[src/rtl/conv_pkg.sv]
// conv_pkg: shared widths, map geometry, saturation limits and FSM states for conv3x3_mac
package conv_pkg;
  localparam int DW = 8;
  localparam int ACCW = 20;
  localparam int OUT_W = 17;
  localparam int OUT_H = 17;
  localparam logic signed [DW-1:0] SAT_MAX = {1'b0, {DW-1{1'b1}}};
  localparam logic signed [DW-1:0] SAT_MIN = {1'b1, {DW-1{1'b0}}};
  typedef enum logic [1:0] {IDLE, RUN, DRAIN, DONE} state_t;
endpackage

[src/rtl/conv3x3_mac_sat_shift.sv]
// sat_shift: arithmetic shift then clamp to the output pixel range; CONV_RELU_EN raises the lower bound to 0
module sat_shift
  import conv_pkg::*;
#(
  parameter int SHIFT = 4
) (
  input  logic signed [ACCW-1:0] sum,
  output logic [DW-1:0]          pix
);
  localparam logic signed [ACCW-1:0] HI = ACCW'(SAT_MAX);
`ifdef CONV_RELU_EN
  localparam logic signed [ACCW-1:0] LO = '0;
`else
  localparam logic signed [ACCW-1:0] LO = ACCW'(SAT_MIN);
`endif
  logic signed [ACCW-1:0] sh;
  assign sh = sum >>> SHIFT;
  assign pix = sh > HI ? HI[DW-1:0] : sh < LO ? LO[DW-1:0] : sh[DW-1:0];
endmodule

[src/rtl/conv3x3_mac.sv]
// conv3x3_mac: 3-stage 3x3 MAC with shift/saturate and output position tagging; CONV_RELU_EN selects ReLU clamp
module conv3x3_mac
  import conv_pkg::*;
#(
  parameter int SHIFT = 4
) (
  input  logic            clk,
  input  logic            xrst,
  input  logic            start,
  input  logic            in_valid,
  input  logic [9*DW-1:0] win,
  input  logic [9*DW-1:0] wgt,
  output logic            out_valid,
  output logic [DW-1:0]   out_data,
  output logic [4:0]      out_x,
  output logic [4:0]      out_y,
  output logic            busy,
  output logic            finish
);
  localparam int TOTAL = OUT_W * OUT_H;
  localparam int CW = $clog2(TOTAL + 1);
  localparam int PW = 2 * DW;
  state_t state, state_n;
  logic accept, last_col, last_out, v1, v2;
  logic [CW-1:0] in_cnt;
  logic signed [PW-1:0] prod [9];
  logic signed [PW-1:0] prod_c [9];
  logic signed [ACCW-1:0] sum, sum_c;
  logic [DW-1:0] sat;
  assign last_col = out_x == 5'(OUT_W - 1);
  assign last_out = out_valid && last_col && out_y == 5'(OUT_H - 1);
  always_comb begin
    for (int i = 0; i < 9; i++)
      prod_c[i] = PW'($signed(win[i*DW +: DW])) * PW'($signed(wgt[i*DW +: DW]));
  end
  always_comb begin
    sum_c = '0;
    for (int i = 0; i < 9; i++)
      sum_c = sum_c + ACCW'(prod[i]);
  end
  always_comb begin
    state_n = state;
    accept = 1'b0;
    busy = 1'b0;
    finish = 1'b0;
    case (state)
      IDLE: state_n = start ? RUN : IDLE;
      RUN: begin
        busy = 1'b1;
        accept = in_valid;
        state_n = in_valid && in_cnt == CW'(TOTAL - 1) ? DRAIN : RUN;
      end
      DRAIN: begin
        busy = 1'b1;
        state_n = last_out ? DONE : DRAIN;
      end
      default: begin
        finish = 1'b1;
        state_n = IDLE;
      end
    endcase
  end
  always_ff @(posedge clk or posedge xrst)
    if (xrst) state <= IDLE;
    else state <= state_n;
  always_ff @(posedge clk or posedge xrst)
    if (xrst) begin
      in_cnt <= '0;
      out_x <= '0;
      out_y <= '0;
    end else if (state == IDLE && start) begin
      in_cnt <= '0;
      out_x <= '0;
      out_y <= '0;
    end else begin
      if (accept) in_cnt <= in_cnt + 1'b1;
      if (out_valid) begin
        out_x <= last_col ? '0 : out_x + 1'b1;
        if (last_col) out_y <= out_y + 1'b1;
      end
    end
  // Data registers only load on a valid beat so bubbles stay bubbles
  always_ff @(posedge clk or posedge xrst)
    if (xrst) begin
      v1 <= 1'b0;
      v2 <= 1'b0;
      out_valid <= 1'b0;
      out_data <= '0;
      sum <= '0;
      for (int i = 0; i < 9; i++) prod[i] <= '0;
    end else begin
      v1 <= accept;
      v2 <= v1;
      out_valid <= v2;
      if (accept) prod <= prod_c;
      if (v1) sum <= sum_c;
      if (v2) out_data <= sat;
    end
  sat_shift #(.SHIFT(SHIFT)) u_sat (
    .sum(sum),
    .pix(sat)
  );
endmodule

[config.mk]
export PLATFORM = ihp-sg13g2
export DESIGN_NAME = conv3x3_mac
export DESIGN_NICKNAME = d
export VERILOG_FILES = /design/src/rtl/conv_pkg.sv /design/src/rtl/conv3x3_mac_sat_shift.sv /design/src/rtl/conv3x3_mac.sv
export SDC_FILE = /design/constraint.sdc
export NUM_CORES = 2
export LEC_CHECK = 0
export BUFFER_PORTS_ARGS = -buffer_cell sg13g2_buf_2
export CORE_MARGIN = 20
export CORE_UTILIZATION = 36
export DETAILED_ROUTE_END_ITERATION = 6
export PLACE_DENSITY_LB_ADDON = 0.08
export SYNTH_ARGS = -nofsm -noshare
export SYNTH_HDL_FRONTEND = slang
export SYNTH_SLANG_ARGS = --single-unit
[constraint.sdc]
create_clock -name clk -period 11.6 [get_ports clk]
set_clock_uncertainty 0.15 [all_clocks]
set_input_delay 1.74 -clock clk [delete_from_list [all_inputs] [get_ports clk]]
set_output_delay 1.74 -clock clk [all_outputs]
set_load 0.1 [all_outputs]
[ihp-sg13g2_excerpts/config.mk]
# Some lines of ihp-sg13g2/config.mk
# A value set with ?= is a default, which the design's own settings replace.
export DONT_USE_CELLS += \
sg13g2_lgcp_1 \
sg13g2_sighold \
sg13g2_slgcp_1 \
sg13g2_dfrbp_2
export CORE_MARGIN ?= 17.5
export PLACE_DENSITY ?= 0.65
export MIN_ROUTING_LAYER    ?= Metal2
export MAX_ROUTING_LAYER    ?= Metal5
[ihp-sg13g2_excerpts/tech.lef]
# Some lines of ihp-sg13g2/lef/sg13g2_tech.lef
LAYER Metal1
  TYPE ROUTING ;
  DIRECTION HORIZONTAL ;
  PITCH 0.42 ;
  WIDTH 0.16 ;
END Metal1
LAYER Metal2
  TYPE ROUTING ;
  DIRECTION VERTICAL ;
  PITCH 0.48 ;
  WIDTH 0.20 ;
END Metal2
LAYER Metal3
  TYPE ROUTING ;
  DIRECTION HORIZONTAL ;
  PITCH 0.42 ;
  WIDTH 0.20 ;
END Metal3
LAYER Metal4
  TYPE ROUTING ;
  DIRECTION VERTICAL ;
  PITCH 0.48 ;
  WIDTH 0.20 ;
END Metal4
LAYER Metal5
  TYPE ROUTING ;
  DIRECTION HORIZONTAL ;
  PITCH 0.42 ;
  WIDTH 0.20 ;
END Metal5
# Some lines of ihp-sg13g2/lef/sg13g2_stdcell.lef
SITE CoreSite
  CLASS CORE ;
  SIZE 0.48 BY 3.78 ;
END CoreSite
[ihp-sg13g2_excerpts/setRC.tcl]
# Some lines of ihp-sg13g2/setRC.tcl
# Resistance in kohm and capacitance in pF, per um of wire. Final timing uses extracted values instead.
set_layer_rc -layer Metal2 -resistance 2.53519E-03 -capacitance 1.69121E-04
set_layer_rc -layer Metal3 -resistance 1.54329E-03 -capacitance 1.82832E-04
set_layer_rc -layer Metal4 -resistance 6.31424E-04 -capacitance 1.66454E-04
set_layer_rc -layer Metal5 -resistance 6.84051E-04 -capacitance 8.57431E-05
set_wire_rc -signal -resistance 2.07259E-03 -capacitance 1.73072E-04
set_wire_rc -clock -resistance 2.48603E-03 -capacitance 1.44812E-04
[ihp-sg13g2_excerpts/cells.lib]
/* Parts of the Liberty data used for synthesis and timing (excerpt, values as in the source).
   Cells: for some kinds of gate, the type with the most total area after synthesis. It also covers
   part of the worst setup path after synthesis. Some of that path's arcs have their delay table, in
   full. Of an arc's conditions, only those that set its delay on the path are kept. Further tables
   are examples, with their first few index points only. Everything else is left out. */
/* ihp-sg13g2/lib/sg13g2_stdcell_typ_1p20V_25C.lib */
library (sg13g2_stdcell_typ_1p20V_25C) {
  delay_model : table_lookup;
  capacitive_load_unit (1,pf);
  leakage_power_unit : "1pW";
  time_unit : "1ns";
  voltage_unit : "1V";
  input_threshold_pct_fall : 50;
  input_threshold_pct_rise : 50;
  nom_temperature : 25;
  nom_voltage : 1.2;
  output_threshold_pct_fall : 50;
  output_threshold_pct_rise : 50;
  slew_lower_threshold_pct_fall : 20;
  slew_lower_threshold_pct_rise : 20;
  slew_upper_threshold_pct_fall : 80;
  slew_upper_threshold_pct_rise : 80;
  operating_conditions (sg13g2_stdcell_typ_1p20V_25C) {
    process : 1;
    temperature : 25;
    voltage : 1.2;
  }
  power_lut_template (POWER_7x7ds1) {
    variable_1 : input_transition_time;
    variable_2 : total_output_net_capacitance;
  }
  lu_table_template (TIMING_DELAY_7x7ds1) {
    variable_1 : input_net_transition;
    variable_2 : total_output_net_capacitance;
  }
  cell (sg13g2_buf_8) {
    area : 23.5872;
    pin (X) {
      direction : "output";
      function : "A";
      max_capacitance : 2.4;
      timing () {
        related_pin : "A";
        timing_sense : positive_unate;
        timing_type : combinational;
        cell_fall (TIMING_DELAY_7x7ds1) {
          index_1 ("0.0186, 0.0966, 0.174, 0.3294, 0.6408, 1.263, 2.5074");
          index_2 ("0.001, 0.1872, 0.312, 0.5184, 0.864, 1.44, 2.4");
          values ( \
            "0.0630408, 0.128584, 0.164302, 0.222447, 0.319423, 0.480942, 0.749679", \
            "0.100198, 0.166951, 0.202729, 0.260967, 0.357986, 0.519298, 0.787991", \
            "0.124937, 0.193854, 0.229647, 0.287936, 0.384826, 0.546217, 0.814808", \
            "0.160674, 0.234479, 0.270332, 0.328381, 0.425315, 0.58644, 0.855168", \
            "0.209615, 0.292884, 0.329405, 0.386781, 0.483137, 0.643491, 0.912004", \
            "0.270826, 0.368124, 0.405768, 0.465241, 0.5607, 0.720198, 0.98756", \
            "0.347584, 0.465706, 0.509064, 0.569767, 0.666411, 0.82741, 1.09411" \
          );
        }
      }
    }
    pin (A) {
      direction : "input";
      capacitance : 0.00856578;
    }
  }
  cell (sg13g2_dfrbpq_1) {
    area : 48.9888;
    cell_leakage_power : 510.516;
    pin (Q) {
      direction : "output";
      function : "IQ";
      max_capacitance : 0.3;
    }
    pin (CLK) {
      direction : "input";
      capacitance : 0.00276968;
    }
    pin (D) {
      direction : "input";
      capacitance : 0.00141962;
    }
    pin (RESET_B) {
      direction : "input";
      capacitance : 0.00508666;
    }
    ff (IQ,IQN) {
      clear : "RESET_B'";
      clocked_on : "CLK";
      next_state : "D";
    }
  }
  cell (sg13g2_nand2_1) {
    area : 7.2576;
    cell_leakage_power : 81.2456;
    pin (Y) {
      direction : "output";
      function : "!(A*B)";
      max_capacitance : 0.3;
    }
    pin (A) {
      direction : "input";
      capacitance : 0.00288593;
    }
    pin (B) {
      direction : "input";
      capacitance : 0.00297812;
    }
  }
  cell (sg13g2_nand4_1) {
    area : 10.8864;
    pin (Y) {
      direction : "output";
      function : "!(A*B*C*D)";
      max_capacitance : 0.3;
      timing () {
        related_pin : "D";
        timing_sense : negative_unate;
        timing_type : combinational;
        cell_fall (TIMING_DELAY_7x7ds1) {
          index_1 ("0.0186, 0.0966, 0.174, 0.3294, 0.6408, 1.263, 2.5074");
          index_2 ("0.001, 0.0234, 0.039, 0.0648, 0.108, 0.18, 0.3");
          values ( \
            "0.0829563, 0.26089, 0.383439, 0.585524, 0.924268, 1.4886, 2.429", \
            "0.108794, 0.289985, 0.412895, 0.615797, 0.954387, 1.51909, 2.45905", \
            "0.1265, 0.313436, 0.436884, 0.639755, 0.978807, 1.54337, 2.48389", \
            "0.15249, 0.354015, 0.480567, 0.684932, 1.02435, 1.58912, 2.53059", \
            "0.187634, 0.422377, 0.557601, 0.77073, 1.11463, 1.68012, 2.62139", \
            "0.228723, 0.531543, 0.685669, 0.918641, 1.28188, 1.86062, 2.80524", \
            "0.284925, 0.693449, 0.885356, 1.15815, 1.56272, 2.18255, 3.1595" \
          );
        }
      }
    }
    pin (A) {
      direction : "input";
      capacitance : 0.00287103;
    }
    pin (B) {
      direction : "input";
      capacitance : 0.00301034;
    }
    pin (C) {
      direction : "input";
      capacitance : 0.00302907;
    }
    pin (D) {
      direction : "input";
      capacitance : 0.00299934;
    }
  }
  cell (sg13g2_nor2_1) {
    area : 7.2576;
    cell_leakage_power : 82.9235;
    pin (Y) {
      direction : "output";
      function : "!(A+B)";
      max_capacitance : 0.3;
    }
    pin (A) {
      direction : "input";
      capacitance : 0.00304068;
    }
    pin (B) {
      direction : "input";
      capacitance : 0.00291906;
    }
  }
  cell (sg13g2_o21ai_1) {
    area : 9.072;
    cell_leakage_power : 126.64;
    pin (Y) {
      direction : "output";
      function : "!((A1+A2)*B1)";
      max_capacitance : 0.3;
    }
    pin (A1) {
      direction : "input";
      capacitance : 0.00337155;
    }
    pin (A2) {
      direction : "input";
      capacitance : 0.0033406;
    }
    pin (B1) {
      direction : "input";
      capacitance : 0.00320963;
    }
  }
  cell (sg13g2_xnor2_1) {
    area : 14.5152;
    cell_leakage_power : 194.767;
    pin (Y) {
      direction : "output";
      function : "!(A^B)";
      max_capacitance : 0.3;
      internal_power () {
        related_pin : "B";
        rise_power (POWER_7x7ds1) {
          index_1 ("0.0186, 0.0966, 0.174");
          index_2 ("0.001, 0.0234");
          values ( \
            "0.00795466, 0.0079216", \
            "0.00761747, 0.00777512", \
            "0.00762305, 0.00778906" \
          );
        }
      }
    }
    pin (A) {
      direction : "input";
      capacitance : 0.00562179;
    }
    pin (B) {
      direction : "input";
      capacitance : 0.00508831;
    }
  }
  cell (sg13g2_xor2_1) {
    area : 14.5152;
    pin (X) {
      direction : "output";
      function : "(A^B)";
      max_capacitance : 0.3;
      timing () {
        related_pin : "A";
        timing_sense : positive_unate;
        timing_type : combinational;
        when : "!B";
        cell_rise (TIMING_DELAY_7x7ds1) {
          index_1 ("0.0186, 0.0966, 0.174, 0.3294, 0.6408, 1.263, 2.5074");
          index_2 ("0.001, 0.0234, 0.039, 0.0648, 0.108, 0.18, 0.3");
          values ( \
            "0.0718354, 0.20564, 0.296091, 0.445045, 0.694123, 1.10901, 1.8009", \
            "0.108702, 0.241829, 0.332504, 0.481608, 0.731002, 1.14627, 1.83807", \
            "0.133612, 0.266107, 0.356604, 0.505868, 0.755481, 1.17018, 1.86198", \
            "0.170334, 0.302101, 0.392365, 0.541445, 0.790967, 1.2063, 1.8977", \
            "0.222817, 0.356297, 0.446345, 0.594935, 0.844276, 1.25952, 1.95092", \
            "0.293503, 0.432867, 0.521934, 0.669898, 0.91868, 1.33356, 2.0253", \
            "0.387629, 0.541088, 0.629822, 0.776436, 1.02483, 1.43892, 2.13028" \
          );
        }
      }
    }
    pin (A) {
      direction : "input";
      capacitance : 0.00574527;
    }
    pin (B) {
      direction : "input";
      capacitance : 0.00513561;
    }
  }
}
**Word-level counts from Yosys, hierarchy flattened**

Cells that the tools add are included.

- Word-level logic and storage cells: 73
- Output and inout port bits: 21
- Input port bits: 148
- Bits in registers: 196

- Mux-type cells: 17
- $add $sub $neg: 11
- Eq/ne operators: 5
- Reduce and logical (&&, ||, !) cells: 11
- Multipliers: 9
- Order comparisons: 2

Operator list:

| cell | number |
|---|---|
| 8-bit by 8-bit multiplier with 16-bit output | 9 |
| 20-bit by 16-bit adder with 20-bit output | 4 |
| 5-bit two-way mux | 6 |
| 19-bit by 16-bit adder with 20-bit output | 1 |
| 18-bit by 16-bit adder with 19-bit output | 1 |
| 17-bit by 16-bit adder with 18-bit output | 1 |
| 9-bit two-way mux | 2 |
| 16-bit by 16-bit adder with 17-bit output | 1 |
| 16-bit by 8-bit greater-than comparator with 1-bit output, second input constant | 1 |
| 16-bit by 8-bit < comparator with 1-bit output, second input constant | 1 |
| 8-bit two-way mux | 2 |
| 5-bit by 1-bit adder with 5-bit output, second input constant | 2 |
| 5-bit == test, second input constant | 2 |
| 9-bit by 1-bit adder with 9-bit output, second input constant | 1 |
| 9-bit == test, second input constant | 1 |
| 2-bit case mux with 3 select lines | 1 |
| 2-bit nonzero test | 3 |
| 1-bit two-way mux | 5 |
| 1-bit logical AND | 4 |
| 3-bit OR reduction | 1 |
| 2-bit by 1-bit == test with 1-bit output, second input constant | 1 |
| 2-bit == test, second input constant | 1 |
| 2-bit zero test | 1 |
| 2-bit two-way mux | 1 |
| other kinds (2) | 2 |

**Depth between registers and ports, before layout**

- Word-level depth: 8
- Mapped depth: 26

**Modules after synthesis**

From an unflattened synthesis, not the netlist that was laid out.

- Cells, all modules: 6,964
- Area, all modules: 76,399.2 µm²

By module, submodules not included:

| module | cells each | instances | seq. area each (µm²) | area an instance (µm²) |
|---|---|---|---|---|
| conv3x3_mac | 6,934 | 1 | 9,601.8 | 76,083.8 |
| sat_shift | 30 | 1 | 0.0 | 315.4 |

**Worst setup path after synthesis**

No wires, ideal clock.

- Path kind: input -> register
- Start point: in wgt[10]
- End point: reg prod[126] (netlist name)
- Arrival time: 4,239 ps
- Data required time: 11,323 ps
- Stages on the path: 25
- Setup slack: 7,084 ps
- Cell sequence: buf_4 > a22oi_1 > o21ai_1 > buf_1 > xor2_1 > and3_1 > buf_1 > nor2_1 > a221oi_1 > nand4_1 > buf_2 > a221oi_1 > a221oi_1 > buf_4 > o21ai_1 > nand4_1 > buf_4 > o21ai_1 > a21oi_1 > nand2b_2 > buf_8 > o21ai_1 > a21oi_2 > xnor2_1 > o21ai_1

- Longest elaborated chain between the ends: 1

RTL lines:

| element | RTL line | text |
|---|---|---|
| start: declaration | conv3x3_mac.sv:12 | `input logic [9*DW-1:0] wgt,` |
| 8-bit by 8-bit multiplier with 16-bit output | conv3x3_mac.sv:34 | `prod_c[i] = PW'($signed(win[i*DW +: DW])) * PW'($signed(wgt[i*DW +: DW]));` |
| end signal: assignment | conv3x3_mac.sv:95 | `if (accept) prod <= prod_c;` |
| end: declaration | conv3x3_mac.sv:26 | `logic signed [PW-1:0] prod [9];` |

No other way between the ends.
A chain may end at the register's enable or synchronous reset.

**Final worst setup path**

- Start point: in wgt[8]
- End point: reg prod[126] (netlist name)

The elaborated chain is that of the path after synthesis.

**Cells and area after synthesis, for the excerpt's cell types**

Cells by type:

| cell | number | area (µm²) |
|---|---|---|
| xnor2_1 | 932 | 13,528.2 |
| dfrbpq_1 | 192 | 9,405.8 |
| nand2_1 | 1,026 | 7,446.3 |
| o21ai_1 | 815 | 7,393.7 |
| xor2_1 | 311 | 4,514.2 |
| nor2_1 | 566 | 4,107.8 |
| nand4_1 | 93 | 1,012.4 |
| buf_8 | 35 | 825.6 |
| types not in the excerpt (29) | 2,957 | 27,943.4 |
| total | 6,927 | 76,177.4 |

**Worst setup path after synthesis, arc by arc**

No wires, ideal clock.

- Path kind: input -> register
- Input arrival: 1.7400 ns

Arcs:

| cell | timing arc | edge in and out | input slew (ns) | load capacitance (pF) | arc delay (ns) | output arrival (ns) |
|---|---|---|---|---|---|---|
| buf_4 | A -> X | rise -> rise | 0.0000 | 0.0268 | 0.0819 | 1.8219 |
| a22oi_1 | A1 -> Y | rise -> fall | 0.0430 | 0.0033 | 0.0644 | 1.8863 |
| o21ai_1 | A1 -> Y | fall -> rise | 0.0498 | 0.0023 | 0.0874 | 1.9737 |
| buf_1 | A -> X | rise -> rise | 0.0663 | 0.0148 | 0.1106 | 2.0843 |
| xor2_1 | A -> X | rise -> rise | 0.0704 | 0.0055 | 0.1230 | 2.2073 |
| and3_1 | A -> X | rise -> rise | 0.0763 | 0.0023 | 0.1178 | 2.3251 |
| buf_1 | A -> X | rise -> rise | 0.0311 | 0.0095 | 0.0800 | 2.4052 |
| nor2_1 | B -> Y | rise -> fall | 0.0490 | 0.0085 | 0.0509 | 2.4561 |
| a221oi_1 | B2 -> Y | fall -> rise | 0.0539 | 0.0088 | 0.1906 | 2.6467 |
| nand4_1 | D -> Y | rise -> fall | 0.1796 | 0.0026 | 0.1406 | 2.7874 |
| buf_2 | A -> X | fall -> fall | 0.0763 | 0.0230 | 0.1179 | 2.9053 |
| a221oi_1 | A2 -> Y | fall -> rise | 0.0489 | 0.0029 | 0.1476 | 3.0529 |
| a221oi_1 | C1 -> Y | rise -> fall | 0.1084 | 0.0036 | 0.0610 | 3.1139 |
| buf_4 | A -> X | fall -> fall | 0.0752 | 0.0223 | 0.1045 | 3.2184 |
| o21ai_1 | A1 -> Y | fall -> rise | 0.0336 | 0.0031 | 0.0872 | 3.3057 |
| nand4_1 | D -> Y | rise -> fall | 0.0708 | 0.0036 | 0.1207 | 3.4264 |
| buf_4 | A -> X | fall -> fall | 0.0842 | 0.0137 | 0.1028 | 3.5292 |
| o21ai_1 | A1 -> Y | fall -> rise | 0.0278 | 0.0031 | 0.0849 | 3.6141 |
| a21oi_1 | A2 -> Y | rise -> fall | 0.0802 | 0.0022 | 0.0717 | 3.6858 |
| nand2b_2 | A_N -> Y | fall -> fall | 0.0403 | 0.0084 | 0.1117 | 3.7976 |
| buf_8 | A -> X | fall -> fall | 0.0505 | 0.0204 | 0.0851 | 3.8827 |
| o21ai_1 | A1 -> Y | fall -> rise | 0.0243 | 0.0062 | 0.1052 | 3.9879 |
| a21oi_2 | A2 -> Y | rise -> fall | 0.0979 | 0.0079 | 0.0851 | 4.0730 |
| xnor2_1 | B -> Y | fall -> fall | 0.0505 | 0.0032 | 0.0939 | 4.1669 |
| o21ai_1 | A2 -> Y | fall -> rise | 0.0472 | 0.0014 | 0.0722 | 4.2391 |

- Arrival time: 4.2391 ns
- Data required time: 11.3228 ns
- Setup slack: 7.0837 ns

==> results.yml <==
status:
  status: "finished with violations"
  violations: "max-fanout violations"
clock_network:
  cts_inserted_buffers: 49
  cts_root_buf: "buf_16"
  ctsHoldBuffers: 0
  cts_tree: "built"
  worstSkewPairLatency_ns: 0.32
  clk_path_buf_depth: 3
  cts_resized: 0
  path_clk_slew_ns: 0.02
  htreeDepth: 5
  cts_setup_buffers: 0
  cts.sinks: 192
setup_path:
  startpoint: "wgt[8]"
  cp_cell_sequence: "buf_2 -> buf_1 -> buf_1 -> buf_1 -> buf_1 -> and2_1 -> o21ai_1 -> a21o_1 -> or2_1 -> a221oi_1 -> nand4_1 -> a221oi_1 -> a221oi_1 -> o21ai_1 -> nand4_1 -> o21ai_1 -> a21oi_1 -> nand2b_2 -> o21ai_1 -> a21oi_2 -> xnor2_1 -> o21ai_1"
  cpMostUsedCell: "o21ai_1"
  cp.arrival_ns: 5.23
  reg2reg_to: "sum[16]"
  crit_slowest_cell: "nand4_1"
  r2r_cells: 16
  max_stage_delay_ns: 0.39
  setup.worst_path.end: "prod[126]"
  rrSetupSlack_ns: 8.09
  regToRegStartpoint: "prod[39]"
  start_kind: "input pin"
  crit_path_end_kind: "flop"
  worstSetupPathType: "input pin to flop"
  cp_max_fo: 8
  cp_data_required_time_ns: 11.60
detailed_routing:
  vias: 41400
  antenna_left: 0
  firstDrtPassIters: 5
  drc: 0
  drtIter0Drc: 1814
  vias_per_cell: 6.17
  totalWireLength_mm: 166
  wl_per_cell_um: 24.7
cells_and_area:
  fin_nets: 6865
  multi_input_area_sq_um: 57900
  diodes: 0
  syn2layout_area_growth_pct: -1.25
  fin_cells: 6715
  utilization_pct: 36.1
  drive_above_1_share_pct: 3.59
  final_common_cell: "nand2_1"
  mostFrequentLayoutCells: "nand2_1 (1026), xnor2_1 (932), o21ai_1 (815)"
  seqCellArea_sq_um: 9410
  nFillCells: 14300
timing:
  setup_viol: 0
  post-route-period-util_pct: 45.0
  min_period_ns: 5.22
  setup_tns_ns: 0
  worst_pin_slew_ns: 0.634
  fin_hold_ws_ns: 0.130
  drv_slew: 0
  rsz0062_at_grt: "false"
  hold_violations: 0
  relSlewSlack_pct: 74.7
  max_freq_mhz: 192
  drv_fanout: 1
global_route:
  grt_max_degree: 17
  grt_pass1_vias: 40800
  grt_pass1_wl_mm: 257
  antenna_found_initial: 0
  gr-usage-all-layers_pct: 8.26
  overflow: 0
die:
  pin_count: 169
  die_y_um: 500
  well_tap_count: 0
  rows: 120
  initial_core_util_pct: 36.5
  die_w_um: 500
  core_sq_um: 209000
  die_area_sq_um: 250000
run:
  drv_cap: 0
synthesis:
  synth-seq-area-share_pct: 12.3
  yosys_warnings: 1
  avgSynthCellArea_sq_um: 11.0
  yosysTopAreaCell: "xnor2_1"
  ys_ff_latch: 192
  syn_inst: 6927
  synth.area.top_cells: "xnor2_1 (18%), dfrbpq_1 (12%), nand2_1 (9.8%)"
  syn-num-nets: 7075
  synth_cell_types: 37
  yosys.area.top_type_share_pct: 17.8
  mappedNetlistArea_sq_um: 76200
placed_design:
  dpl.hpwl_mm: 140
  dp_cells: 6666
  portBuffers: 168
  gp_congestion: 0.485
hold_path:
  min_path_type: "flop to flop"
  worstHoldPathCells: 0
[cell usage after synthesis]
| master | count |
|---|---|
| a21o_1 | 153 |
| a22oi_1 | 197 |
| nor2b_2 | 1 |
| a221oi_1 | 99 |
| nor2b_1 | 115 |
| and4_1 | 15 |
| buf_4 | 75 |
| nand3_1 | 137 |
| nand2_2 | 8 |
| nand4_1 | 93 |
| a21oi_1 | 398 |
| or4_1 | 5 |
| nand2_1 | 1026 |
| nand2b_1 | 204 |
| nor2_1 | 566 |
| buf_1 | 486 |
| buf_16 | 2 |
| xnor2_1 | 932 |
| or3_1 | 29 |
| buf_8 | 35 |
| nor3_2 | 3 |
| o21ai_1 | 815 |
| and3_1 | 28 |
| nand2b_2 | 2 |
| xor2_1 | 311 |
| mux2_1 | 39 |
| a21oi_2 | 5 |
| nor4_2 | 2 |
| inv_2 | 3 |
| inv_1 | 242 |
| or2_1 | 140 |
| nor4_1 | 20 |
| and2_1 | 184 |
| nor3_1 | 106 |
| dfrbpq_1 | 192 |
| nand3b_1 | 41 |
| buf_2 | 218 |
[registers in the layout (all words and copies together) (netlist names)]
name	count
prod	144
out_x	5
out_valid	1
out_y	5
v1	1
sum	16
state	2
v2	1
in_cnt	9
out_data	8
[worst max-delay path: cells and delay by family]
family                    cells  cell delay (ns)
AOI/OAI and AO/OA            11             1.58
and+or+nand+nor               5             1.07
xor gates and xnor gates      1             0.10
buffers and inverters         5             0.72
[routing by layer]
| layer | global-route usage [%] | routed length [um] |
|---|---|---|
| Metal5 | 0 | 19 |
| Metal4 | 0.0297 | 3120 |
| Metal3 | 14.0 | 75400 |
| Metal2 | 19.5 | 87000 |
[worst min path at each step]
| stage | to | slack [ns] | start |
|---|---|---|---|
| floorplan | out_valid | 0.04 | v2 |
| global placement | out_valid | 0.13 | v2 |
| detailed placement | out_valid | 0.13 | v2 |
| CTS | out_valid | 0.13 | v2 |
| global route | out_valid | 0.14 | v2 |
| finish | out_valid | 0.13 | v2 |
[through the flow]
stage / setup WS, ns / cell area [sq um]
3_5_place_dp: 6.14 / 73000
6_report: 6.38 / 75200
3_3_place_gp: 6.21 / 73000
2_1_floorplan: 6.25 / 76200
5_1_grt: 6.04 / 75200
4_1_cts: 6.47 / 75200
[cell type report]
class	instances	share of cell area [%]
clock buffers	49	2.95
inverters	245	1.78
multi-input cells	5674	77.0
flip-flops and latches	192	12.5
repair buffers	555	5.76
[cell families (layout without fill, tap and decap cells)]
group	count (synthesis)	in the layout	share of synthesized area, %
XOR/XNOR	1243	1243	23.7
AO/OA/AOI/OAI	1667	1667	21.8
flip-flops	192	192	12.3
multiplexers	39	39	0.929
buffers and inverters	1061	849	11.6
AND/OR/NAND/NOR	2725	2725	29.6
Power is not shown: default switching activity piles up to over one toggle a cycle in this logic, so the estimate is an artifact.
